The PDK used here is IHP SG13G2 with a modified .lib file: the timing, capacitance and power values were changed, while the .lef, .gds and wire RC files are unchanged. All results below are for the modified .lib, and differ from what the original PDK gives.

## config.mk

```make
export PLATFORM = ihp-sg13g2
export DESIGN_NAME = wr_en_ctrl
export DESIGN_NICKNAME = d
export VERILOG_FILES = /design/src/rtl/wr_en_ctrl.sv
export SDC_FILE = /design/constraint.sdc
export NUM_CORES = 1
export LEC_CHECK = 0
export BUFFER_PORTS_ARGS = -buffer_cell sg13g2_buf_4
export CORE_ASPECT_RATIO = 1.5
export CORE_MARGIN = 17
export CORE_UTILIZATION = 30
export CTS_BUF_LIST = sg13g2_buf_4 sg13g2_buf_8
export CTS_CLUSTER_SIZE = 5
export DETAILED_ROUTE_END_ITERATION = 8
export LIB_FILES = /design/modified/sg13g2_stdcell_typ_1p20V_25C.lib
export PLACE_DENSITY = 0.54
export SETUP_SLACK_MARGIN = 0.3
export SLEW_MARGIN = 5
export SYNTH_ARGS = -nofsm -noshare
export SYNTH_HDL_FRONTEND = slang
export SYNTH_SLANG_ARGS = --single-unit
```

## constraint.sdc

```tcl
create_clock -name clk -period 1 [get_ports clk]
set_input_delay 0.15 -clock clk [delete_from_list [all_inputs] [get_ports clk]]
set_output_delay 0.15 -clock clk [all_outputs]
set_load 0.02 [all_outputs]
```

## src/rtl/wr_en_ctrl.sv

```systemverilog
// Write-enable controller: 2-entry request FIFO, one issue register, and a
// falling-edge launched one-hot enable/data bus for a gated-enable flop array.
module wr_en_ctrl #(
  parameter int WORDS = 8,
  parameter int AW    = 3,
  parameter int DW    = 8
) (
  input  logic             clk,
  input  logic             rst,
  input  logic             req_valid,
  input  logic [AW-1:0]    req_addr,
  input  logic [DW-1:0]    req_data,
  output logic             req_ready,
  output logic [WORDS-1:0] wr_en,
  output logic [DW-1:0]    wr_data,
  output logic [7:0]       wr_count,
  output logic             err
);

  localparam logic [AW:0] WORDS_L = (AW+1)'(WORDS);

  logic [AW-1:0]    fifo_addr_q [2];
  logic [DW-1:0]    fifo_data_q [2];
  logic             wr_ptr_q, wr_ptr_d;
  logic             rd_ptr_q, rd_ptr_d;
  logic [1:0]       occ_q, occ_d;
  logic             rst_q;

  logic             issue_vld_q, issue_vld_d;
  logic [AW-1:0]    issue_addr_q, issue_addr_d;
  logic [DW-1:0]    issue_data_q, issue_data_d;

  logic [7:0]       count_q, count_d;
  logic             err_q, err_d;

  logic [WORDS-1:0] wr_en_q, wr_en_d;
  logic [DW-1:0]    wr_data_q;

  logic             push, pop;
  logic             req_in_range, issue_in_range;

  // rst_q holds ready low for the cycle following every reset edge.
  assign req_ready      = !rst_q && (occ_q < 2'd2);
  assign push           = req_valid && req_ready;
  assign pop            = (occ_q != 2'd0);
  assign req_in_range   = ({1'b0, req_addr} < WORDS_L);
  assign issue_in_range = ({1'b0, issue_addr_q} < WORDS_L);

  always_comb begin
    occ_d        = occ_q + 2'(push) - 2'(pop);
    wr_ptr_d     = push ? !wr_ptr_q : wr_ptr_q;
    rd_ptr_d     = pop  ? !rd_ptr_q : rd_ptr_q;
    issue_vld_d  = pop;
    issue_addr_d = issue_addr_q;
    issue_data_d = issue_data_q;
    if (pop) begin
      issue_addr_d = fifo_addr_q[rd_ptr_q];
      issue_data_d = fifo_data_q[rd_ptr_q];
    end
    count_d = count_q + 8'(issue_vld_q && issue_in_range);
    err_d   = err_q || (push && !req_in_range);
  end

  always_comb begin
    wr_en_d = '0;
    if (issue_vld_q && issue_in_range) begin
      wr_en_d = WORDS'(1) << issue_addr_q;
    end
  end

  always_ff @(posedge clk) begin
    if (rst) begin
      occ_q       <= 2'd0;
      wr_ptr_q    <= 1'b0;
      rd_ptr_q    <= 1'b0;
      issue_vld_q <= 1'b0;
      count_q     <= 8'd0;
      err_q       <= 1'b0;
      rst_q       <= 1'b1;
    end else begin
      occ_q       <= occ_d;
      wr_ptr_q    <= wr_ptr_d;
      rd_ptr_q    <= rd_ptr_d;
      issue_vld_q <= issue_vld_d;
      count_q     <= count_d;
      err_q       <= err_d;
      rst_q       <= 1'b0;
    end
  end

  always_ff @(posedge clk) begin
    issue_addr_q <= issue_addr_d;
    issue_data_q <= issue_data_d;
    if (push) begin
      fifo_addr_q[wr_ptr_q] <= req_addr;
      fifo_data_q[wr_ptr_q] <= req_data;
    end
  end

  // Launch on the falling edge so enables are settled before the array's rising edge.
  always_ff @(negedge clk) begin
    if (rst) begin
      wr_en_q   <= '0;
      wr_data_q <= '0;
    end else begin
      wr_en_q <= wr_en_d;
      if (issue_vld_q) begin
        wr_data_q <= issue_data_q;
      end
    end
  end

  assign wr_en    = wr_en_q;
  assign wr_data  = wr_data_q;
  assign wr_count = count_q;
  assign err      = err_q;

endmodule

```

## ihp-sg13g2_excerpts/config.mk

```make
# Excerpt of ihp-sg13g2/config.mk
# A value set with ?= is a default, which the design's own settings replace.
export DONT_USE_CELLS += \
sg13g2_lgcp_1 \
sg13g2_sighold \
sg13g2_slgcp_1 \
sg13g2_dfrbp_2
export CORE_MARGIN ?= 17.5
export PLACE_DENSITY ?= 0.65
export MIN_ROUTING_LAYER    ?= Metal2
export MAX_ROUTING_LAYER    ?= Metal5
```

## ihp-sg13g2_excerpts/tech.lef

```lef
# Excerpt of ihp-sg13g2/lef/sg13g2_tech.lef
LAYER Metal1
  TYPE ROUTING ;
  DIRECTION HORIZONTAL ;
  PITCH 0.42 ;
  WIDTH 0.16 ;
END Metal1
LAYER Metal2
  TYPE ROUTING ;
  DIRECTION VERTICAL ;
  PITCH 0.48 ;
  WIDTH 0.20 ;
END Metal2
LAYER Metal3
  TYPE ROUTING ;
  DIRECTION HORIZONTAL ;
  PITCH 0.42 ;
  WIDTH 0.20 ;
END Metal3
LAYER Metal4
  TYPE ROUTING ;
  DIRECTION VERTICAL ;
  PITCH 0.48 ;
  WIDTH 0.20 ;
END Metal4
LAYER Metal5
  TYPE ROUTING ;
  DIRECTION HORIZONTAL ;
  PITCH 0.42 ;
  WIDTH 0.20 ;
END Metal5
# Excerpt of ihp-sg13g2/lef/sg13g2_stdcell.lef
SITE CoreSite
  CLASS CORE ;
  SIZE 0.48 BY 3.78 ;
END CoreSite
```

## ihp-sg13g2_excerpts/setRC.tcl

```tcl
# Excerpt of ihp-sg13g2/setRC.tcl
# kohm/um and pF/um, for estimates until the routed wires are extracted.
set_layer_rc -layer Metal2 -resistance 2.53519E-03 -capacitance 1.69121E-04
set_layer_rc -layer Metal3 -resistance 1.54329E-03 -capacitance 1.82832E-04
set_layer_rc -layer Metal4 -resistance 6.31424E-04 -capacitance 1.66454E-04
set_layer_rc -layer Metal5 -resistance 6.84051E-04 -capacitance 8.57431E-05
set_wire_rc -signal -resistance 2.07259E-03 -capacitance 1.73072E-04
set_wire_rc -clock -resistance 2.48603E-03 -capacitance 1.44812E-04
```

## ihp-sg13g2_excerpts/modified/cells.lib

```liberty
/* Modified .lib (not the original IHP SG13G2 values) */
/* Excerpt of the modified library that the flow read. It holds, for a selection of cell families,
   the type with the most instances after synthesis. The tables are samples, cut to their first
   index points. Everything else is left out. */
/* /design/modified/sg13g2_stdcell_typ_1p20V_25C.lib (modified) */
library (sg13g2_stdcell_typ_1p20V_25C) {
  delay_model : table_lookup;
  capacitive_load_unit (1,pf);
  leakage_power_unit : "1pW";
  time_unit : "1ns";
  voltage_unit : "1V";
  nom_voltage : 1.2;
  power_lut_template (POWER_7x7ds1) {
    variable_1 : input_transition_time;
    variable_2 : total_output_net_capacitance;
  }
  lu_table_template (TIMING_DELAY_7x7ds1) {
    variable_1 : input_net_transition;
    variable_2 : total_output_net_capacitance;
  }
  power_lut_template (passive_POWER_7x1ds1) {
    variable_1 : input_transition_time;
  }
  cell (sg13g2_a21oi_1) {
    area : 9.072;
    cell_leakage_power : 241.546;
    pin (Y) {
      direction : "output";
      function : "!((A1*A2)+B1)";
      timing () {
        related_pin : "A1";
        timing_sense : negative_unate;
        timing_type : combinational;
        cell_rise (TIMING_DELAY_7x7ds1) {
          index_1 ("0.0186, 0.0966, 0.174");
          index_2 ("0.001, 0.0234");
          values ( \
            "0.0473793, 0.18049", \
            "0.0733743, 0.213274", \
            "0.087604, 0.240837" \
          );
        }
      }
      internal_power () {
        related_pin : "B1";
        rise_power (POWER_7x7ds1) {
          index_1 ("0.0186, 0.0966");
          index_2 ("0.001, 0.0234, 0.039");
          values ( \
            "0.00242526, 0.00290915, 0.00286451", \
            "0.00236097, 0.00264001, 0.00269195" \
          );
        }
      }
    }
    pin (A1) {
      direction : "input";
      capacitance : 0.00340573;
    }
    pin (A2) {
      direction : "input";
      capacitance : 0.00344592;
    }
    pin (B1) {
      direction : "input";
      capacitance : 0.00325247;
    }
  }
  cell (sg13g2_buf_1) {
    area : 7.2576;
    cell_leakage_power : 247.11;
    pin (X) {
      direction : "output";
      function : "A";
      timing () {
        related_pin : "A";
        timing_sense : positive_unate;
        timing_type : combinational;
        cell_rise (TIMING_DELAY_7x7ds1) {
          index_1 ("0.0186, 0.0966, 0.174");
          index_2 ("0.001, 0.0234");
          values ( \
            "0.0487069, 0.113009", \
            "0.0813148, 0.146243", \
            "0.101712, 0.167363" \
          );
        }
      }
    }
    pin (A) {
      direction : "input";
      capacitance : 0.00226339;
    }
  }
  cell (sg13g2_dfrbpq_1) {
    area : 48.9888;
    cell_leakage_power : 1143.56;
    pin (Q) {
      direction : "output";
      function : "IQ";
      timing () {
        related_pin : "CLK";
        timing_sense : non_unate;
        timing_type : rising_edge;
        cell_rise (TIMING_DELAY_7x7ds1) {
          index_1 ("0.0186, 0.0966");
          index_2 ("0.001, 0.0234, 0.039");
          values ( \
            "0.131302, 0.186107, 0.222492", \
            "0.162862, 0.21815, 0.254633" \
          );
        }
      }
    }
    pin (CLK) {
      direction : "input";
      capacitance : 0.00307434;
      internal_power () {
        rise_power (passive_POWER_7x1ds1) {
          index_1 ("0.0186, 0.0966, 0.174");
          values ( \
            "0.019111, 0.0184427, 0.0184883" \
          );
        }
      }
    }
    pin (D) {
      direction : "input";
      capacitance : 0.00157578;
    }
    pin (RESET_B) {
      direction : "input";
      capacitance : 0.00564619;
    }
    ff (IQ,IQN) {
      clear : "RESET_B'";
      clocked_on : "CLK";
      next_state : "D";
    }
  }
  cell (sg13g2_inv_1) {
    area : 5.4432;
    cell_leakage_power : 79.384;
    pin (Y) {
      direction : "output";
      function : "!(A)";
      timing () {
        related_pin : "A";
        timing_sense : negative_unate;
        timing_type : combinational;
        cell_rise (TIMING_DELAY_7x7ds1) {
          index_1 ("0.0186, 0.0966");
          index_2 ("0.001, 0.0234");
          values ( \
            "0.0195365, 0.0806521", \
            "0.0378417, 0.12101" \
          );
        }
      }
    }
    pin (A) {
      direction : "input";
      capacitance : 0.00298215;
    }
  }
  cell (sg13g2_mux2_1) {
    area : 18.144;
    cell_leakage_power : 522.239;
    pin (X) {
      direction : "output";
      function : "(!S*A0)+(S*A1)";
      timing () {
        related_pin : "A0";
        timing_sense : positive_unate;
        timing_type : combinational;
        cell_rise (TIMING_DELAY_7x7ds1) {
          index_1 ("0.0186, 0.0966, 0.174");
          index_2 ("0.001, 0.0234");
          values ( \
            "0.0800954, 0.151691", \
            "0.1161, 0.188033", \
            "0.1406, 0.213439" \
          );
        }
      }
      internal_power () {
        related_pin : "S";
        rise_power (POWER_7x7ds1) {
          index_1 ("0.0186, 0.0966");
          index_2 ("0.001, 0.0234, 0.039");
          values ( \
            "0.0138875, 0.0144698, 0.0145119", \
            "0.0137477, 0.0143005, 0.0143898" \
          );
        }
      }
    }
    pin (A0) {
      direction : "input";
      capacitance : 0.0025303;
    }
    pin (A1) {
      direction : "input";
      capacitance : 0.002625;
    }
    pin (S) {
      direction : "input";
      capacitance : 0.00459578;
    }
  }
  cell (sg13g2_nand2_1) {
    area : 7.2576;
    cell_leakage_power : 113.744;
    pin (Y) {
      direction : "output";
      function : "!(A*B)";
      timing () {
        related_pin : "A";
        timing_sense : negative_unate;
        timing_type : combinational;
        cell_rise (TIMING_DELAY_7x7ds1) {
          index_1 ("0.0186, 0.0966");
          index_2 ("0.001, 0.0234");
          values ( \
            "0.0288519, 0.110313", \
            "0.0555061, 0.164482" \
          );
        }
      }
    }
    pin (A) {
      direction : "input";
      capacitance : 0.0032611;
    }
    pin (B) {
      direction : "input";
      capacitance : 0.00336528;
    }
  }
  cell (sg13g2_nor2_1) {
    area : 7.2576;
    cell_leakage_power : 92.8743;
    pin (Y) {
      direction : "output";
      function : "!(A+B)";
      timing () {
        related_pin : "A";
        timing_sense : negative_unate;
        timing_type : combinational;
        cell_rise (TIMING_DELAY_7x7ds1) {
          index_1 ("0.0186, 0.0966");
          index_2 ("0.001, 0.0234");
          values ( \
            "0.0377531, 0.155625", \
            "0.0590495, 0.183636" \
          );
        }
      }
    }
    pin (A) {
      direction : "input";
      capacitance : 0.00392248;
    }
    pin (B) {
      direction : "input";
      capacitance : 0.00376559;
    }
  }
  cell (sg13g2_o21ai_1) {
    area : 9.072;
    cell_leakage_power : 216.554;
    pin (Y) {
      direction : "output";
      function : "!((A1+A2)*B1)";
      timing () {
        related_pin : "A1";
        timing_sense : negative_unate;
        timing_type : combinational;
        cell_rise (TIMING_DELAY_7x7ds1) {
          index_1 ("0.0186, 0.0966, 0.174");
          index_2 ("0.001, 0.0234, 0.039");
          values ( \
            "0.0909044, 0.304133, 0.450138", \
            "0.129674, 0.348204, 0.494594", \
            "0.154882, 0.38592, 0.532847" \
          );
        }
      }
    }
    pin (A1) {
      direction : "input";
      capacitance : 0.00333783;
    }
    pin (A2) {
      direction : "input";
      capacitance : 0.00330719;
    }
    pin (B1) {
      direction : "input";
      capacitance : 0.00317753;
    }
  }
  cell (sg13g2_or3_1) {
    area : 12.7008;
    cell_leakage_power : 237.75;
    pin (X) {
      direction : "output";
      function : "(A+B+C)";
      timing () {
        related_pin : "A";
        timing_sense : positive_unate;
        timing_type : combinational;
        cell_rise (TIMING_DELAY_7x7ds1) {
          index_1 ("0.0186, 0.0966, 0.174");
          index_2 ("0.001, 0.0234");
          values ( \
            "0.0548729, 0.112367", \
            "0.0896257, 0.147455", \
            "0.113253, 0.172011" \
          );
        }
      }
    }
    pin (A) {
      direction : "input";
      capacitance : 0.00311308;
    }
    pin (B) {
      direction : "input";
      capacitance : 0.00303316;
    }
    pin (C) {
      direction : "input";
      capacitance : 0.0028837;
    }
  }
  cell (sg13g2_tiehi) {
    area : 7.2576;
    cell_leakage_power : 105.1;
    pin (L_HI) {
      direction : "output";
      function : "1";
    }
  }
  cell (sg13g2_xor2_1) {
    area : 14.5152;
    cell_leakage_power : 199.602;
    pin (X) {
      direction : "output";
      function : "(A^B)";
      timing () {
        related_pin : "A";
        timing_sense : non_unate;
        timing_type : combinational;
        cell_rise (TIMING_DELAY_7x7ds1) {
          index_1 ("0.0186, 0.0966, 0.174");
          index_2 ("0.001, 0.0234");
          values ( \
            "0.0798676, 0.259307", \
            "0.118782, 0.304323", \
            "0.142596, 0.342217" \
          );
        }
      }
    }
    pin (A) {
      direction : "input";
      capacitance : 0.00620489;
    }
    pin (B) {
      direction : "input";
      capacitance : 0.00554646;
    }
  }
}
```

Results with the modified .lib:
; The excerpt's cells in the synthesized netlist
[synth_cells_by_type]
columns = cell, n, total_area_um2
row1 = dfrbpq_1, 63, 3086.3
row2 = a21oi_1, 24, 217.7
row3 = nand2_1, 23, 166.9
row4 = mux2_1, 22, 399.2
row5 = o21ai_1, 15, 136.1
row6 = nor2_1, 14, 101.6
row7 = buf_1, 10, 72.6
row8 = inv_1, 5, 27.2
row9 = or3_1, 4, 50.8
row10 = xor2_1, 3, 43.5
row11 = tiehi, 1, 7.3
row12 = types not in the excerpt (12), 40, 388.2
row13 = total, 224, 4697.4

Results with the modified .lib:
==> report_table.html <==
<table>
<tr><th>Metric</th><th>Value</th></tr>
<tr><th colspan="2">Setup path</th></tr>
<tr><td>Kind of start point of the critical path</td><td>flop</td></tr>
<tr><td>Crit. End Element</td><td>primary output</td></tr>
<tr><td>Cell Chain, Critical Path</td><td>buf_8</td></tr>
<tr><td>Setup CP Type</td><td>reg -&gt; out</td></tr>
<tr><td>Worst reg-to-reg setup slack</td><td>-100 ps</td></tr>
<tr><td>Cell family with the largest share of critical-path delay</td><td>flip-flops</td></tr>
<tr><td>Critical path buffers and inverters</td><td>1</td></tr>
<tr><td>Signal arrival time at the worst endpoint</td><td>990 ps</td></tr>
<tr><td>Crit path max-delay cell type</td><td>dfrbpq_2</td></tr>
<tr><td>Required @ worst endpoint</td><td>850 ps</td></tr>
<tr><td>Max stage delay on crit path</td><td>160 ps</td></tr>
<tr><td>Biggest fanout along the worst timing path</td><td>2</td></tr>
<tr><th colspan="2">Die</th></tr>
<tr><td>Initial cell density of the core</td><td>0.3053</td></tr>
<tr><td>Die area</td><td>0.02550 mm2</td></tr>
<tr><td>Horizontal die dimension</td><td>136.2 um</td></tr>
<tr><td>Rows</td><td>40</td></tr>
<tr><td>Die height</td><td>187.3 um</td></tr>
<tr><td>Placeable Area</td><td>0.01539 mm2</td></tr>
<tr><td>Count of pins on the block boundary</td><td>40</td></tr>
<tr><td>TAP cells</td><td>0</td></tr>
<tr><th colspan="2">Logic synthesis</th></tr>
<tr><td>Count leader, synth</td><td>dfrbpq_1</td></tr>
<tr><td>Cell area after technology mapping</td><td>0.004697 mm2</td></tr>
<tr><td>Largest cells by area after synthesis</td><td>dfrbpq_1 (66%), mux2_1 (8.5%), a21oi_1 (4.6%), nand2_1 (3.6%), o21ai_1 (2.9%)</td></tr>
<tr><td>Top_reg_cell synth</td><td>dfrbpq_1</td></tr>
<tr><td>Area share of the largest cell type after synthesis</td><td>0.6570</td></tr>
<tr><td>Register area share after synthesis</td><td>0.6570</td></tr>
<tr><td>Post-synthesis cell count</td><td>224</td></tr>
<tr><td>YS warnings</td><td>1</td></tr>
<tr><td>Per-instance average area after synthesis</td><td>20.97 um2</td></tr>
<tr><td>Number of synthesized register bits</td><td>63</td></tr>
<tr><td>Yosys cell types</td><td>23</td></tr>
<tr><td>Area leader, netlist</td><td>dfrbpq_1</td></tr>
<tr><td>Top cell types by occurrence after synthesis</td><td>dfrbpq_1 (63), a21oi_1 (24), nand2_1 (23), mux2_1 (22), o21ai_1 (15)</td></tr>
<tr><th colspan="2">CTS</th></tr>
<tr><td>Number of sinks on the clock net</td><td>63</td></tr>
<tr><td>H-Tree Depth</td><td>4</td></tr>
<tr><td>Clock latency on the worst-skew pair</td><td>250 ps</td></tr>
<tr><td>CTS buffer count</td><td>17</td></tr>
<tr><td>TritonCTS clock tree</td><td>done</td></tr>
<tr><td>Root buffer cell</td><td>buf_8</td></tr>
<tr><td>Maximum number of buffers from clock root to sink</td><td>2</td></tr>
<tr><td>Clock transition at the registers of the reported paths</td><td>30 ps</td></tr>
<tr><td>CTS Hold Bufs</td><td>0</td></tr>
<tr><th colspan="2">Power and ir drop</th></tr>
<tr><td>Total power after layout</td><td>0.01001 W</td></tr>
<tr><td>Power per unit of standard cell area</td><td>1385 mW/mm2</td></tr>
<tr><td>Maximum VDD drop</td><td>0.01769 V</td></tr>
<tr><td>Leak Pwr</td><td>1051 nW</td></tr>
<tr><th colspan="2">Finish</th></tr>
<tr><td>Antenna Diode Count</td><td>0</td></tr>
<tr><td>Layout overhead on the synthesized area</td><td>53.84%</td></tr>
<tr><td>Util after Layout</td><td>0.4697</td></tr>
<tr><td>Layout cell share with drive strength beyond 1</td><td>0.3383</td></tr>
<tr><td>Fillers</td><td>929</td></tr>
<tr><td>Final cell area excluding filler cells</td><td>0.007227 mm2</td></tr>
<tr><td>Number of nets in the layout</td><td>405</td></tr>
<tr><td>Final Non-Filler Cells</td><td>402</td></tr>
<tr><th colspan="2">Routing</th></tr>
<tr><td>Number of antenna-violating nets in the routed design</td><td>0</td></tr>
<tr><td>Sum of routed wire length over all layers</td><td>7.611 mm</td></tr>
<tr><td>DRC violations left</td><td>0</td></tr>
<tr><td>Via density</td><td>4.522</td></tr>
<tr><td>DR WL/cell</td><td>18.93 um</td></tr>
<tr><td>Total via count in the routed design</td><td>1818</td></tr>
<tr><td>Number of iterations in the first detailed-routing pass</td><td>4</td></tr>
<tr><td>DRC marker count from the first detailed-route iteration</td><td>47</td></tr>
<tr><th colspan="2">STA</th></tr>
<tr><td>Normalized max-slew margin</td><td>0.9322</td></tr>
<tr><td>Final setup vio count</td><td>31</td></tr>
<tr><td>PnR worst setup slack</td><td>-137.1 ps</td></tr>
<tr><td>Final hold viol count</td><td>0</td></tr>
<tr><td>Max-slew violation count</td><td>0</td></tr>
<tr><td>Setup repair after global routing missed its margin</td><td>true</td></tr>
<tr><td>Measured slew at the worst slew-check pin</td><td>170.1 ps</td></tr>
<tr><td>Clock skew after layout</td><td>37.01 ps</td></tr>
<tr><td>Total Neg Setup Slack</td><td>-2884 ps</td></tr>
<tr><td>Number of max-fanout violations in the final report</td><td>1</td></tr>
<tr><th colspan="2">Place</th></tr>
<tr><td>Cell count after placement</td><td>338</td></tr>
<tr><td># port buffers</td><td>38</td></tr>
<tr><td>Weighted congestion reported at the end of routability-driven placement</td><td>0.4696</td></tr>
<tr><td>HPWL reported at the end of detailed placement</td><td>5.578 mm</td></tr>
<tr><td>Cell area after placement</td><td>0.005895 mm2</td></tr>
<tr><th colspan="2">GRT</th></tr>
<tr><td>Leftover overflow at the end of global routing</td><td>0</td></tr>
<tr><td>Gr usage total</td><td>0.04568</td></tr>
<tr><td>Initial antenna violation count</td><td>0</td></tr>
<tr><td>Pin count of the biggest net entering global routing</td><td>17</td></tr>
<tr><td>Global-route wire length before repair</td><td>12.21 mm</td></tr>
<tr><td>Vias in the first global route</td><td>1930</td></tr>
<tr><th colspan="2">Run status</th></tr>
<tr><td>Outcome</td><td>complete, but fails checks</td></tr>
<tr><td>Violations in the final reports</td><td>max-fanout violations, negative setup slack</td></tr>
<tr><th colspan="2">Flow run</th></tr>
<tr><td>Number of violations of the max-capacitance limit</td><td>0</td></tr>
<tr><th colspan="2">Min path</th></tr>
<tr><td>Worst Hold Class</td><td>in -&gt; reg</td></tr>
</table>
-- path summary, 6_finish.rpt --
path	cells past startpoint	start	endpoint
worst max-delay path	1	wr_data[3]$_SDFFE_NP0P_	wr_data[3]
worst min-delay path	2	req_data[0]	fifo_data_q[0][0]$_DFFE_PP_
worst max register to register	3	issue_vld_q$_SDFF_PP0_	wr_en[4]$_SDFF_NP0_
worst min register to register	2	occ_q[0]$_SDFF_PP0_	occ_q[1]$_SDFF_PP0_
-- logic make-up after synthesis --
kind of cell              synth area share
xor gates and xnor gates           0.01545
DFF                                 0.6570
buffers and inverters              0.02627
muxes                              0.08498
AOI/OAI and AO/OA                  0.08033
other                             0.003090
and+or+nand+nor                     0.1329
-- layout make-up --
cell class,instances,area [um2],share of cell area
multi-input combinational,142,1584,0.2192
inverter,4,21.77,0.003013
timing repair buffer,83,1459,0.2019
tie,64,464.5,0.06427
clock buffer,18,415.5,0.05749
sequential,63,3130,0.4331
clock inverter,28,152.4,0.02109
-- stage by stage --
stage,hold WS [ps],worst slack [ps]
5_1_grt,62.81,-212.1
3_5_place_dp,255.1,-196.2
2_1_floorplan,177.1,-76.59
6_report,117.1,-137.1
3_3_place_gp,255.8,-168.1
4_1_cts,103.4,-159.4
-- metal layers --
metal	vias up	global-route usage	wire length, um
Metal5	-	0	0
Metal4	0	0	20
Metal3	4	0.06455	2851
Metal2	727	0.1232	4739
Metal1	1087	-	-
-- layout by cell type, fill, tap and decap left out --
master    netlist  final
nor3_1          3      1
a21o_1          1      1
xor2_1          3      3
buf_4           1     24
nor2_2          1      4
nand4_1         2      2
dfrbpq_1       63     39
buf_16          0      4
xnor2_1         2      2
inv_1           5     32
nor3_2          0      2
nor2b_2         0      1
nand2b_2        0      1
buf_1          10     16
a21oi_1        24     20
buf_2           1      8
nor2b_1        12     11
buf_8           0     49
nand2_2         0     15
nand2b_1       11     10
tielo           1      1
a22oi_1         1      1
o21ai_1        15     15
nand2_1        23      8
nor2_1         14     11
nand3_1         4      4
dfrbpq_2        0     24
or3_1           4      4
a21oi_2         0      4
tiehi           1     63
mux2_1         22     22
-- sequential cells by signal, indices dropped and copies added, names as in the netlist --
name          count
fifo_addr_q       6
fifo_data_q      16
rst_q             1
issue_data_q      8
issue_addr_q      3
wr_en             8
issue_vld_q       1
rd_ptr_q          1
occ_q             2
wr_data           8
wr_count          8
wr_ptr_q          1
-- power breakdown --
| group | switching [W] | internal (W) |
|---|---|---|
| Sequential | 0.000136 | 0.00663 |
| Combinational | 0.000218 | 0.000455 |
| Clock | 0.000849 | 0.00172 |
-- what timing repair did --
action,CTS,global route
resized for setup,64,20
pin swaps,21,3
endpoints found under the setup margin,76,76
setup buffers,17,2
endpoints found under the hold margin,0,0
Note: power is estimated with default switching activity, not from simulation.
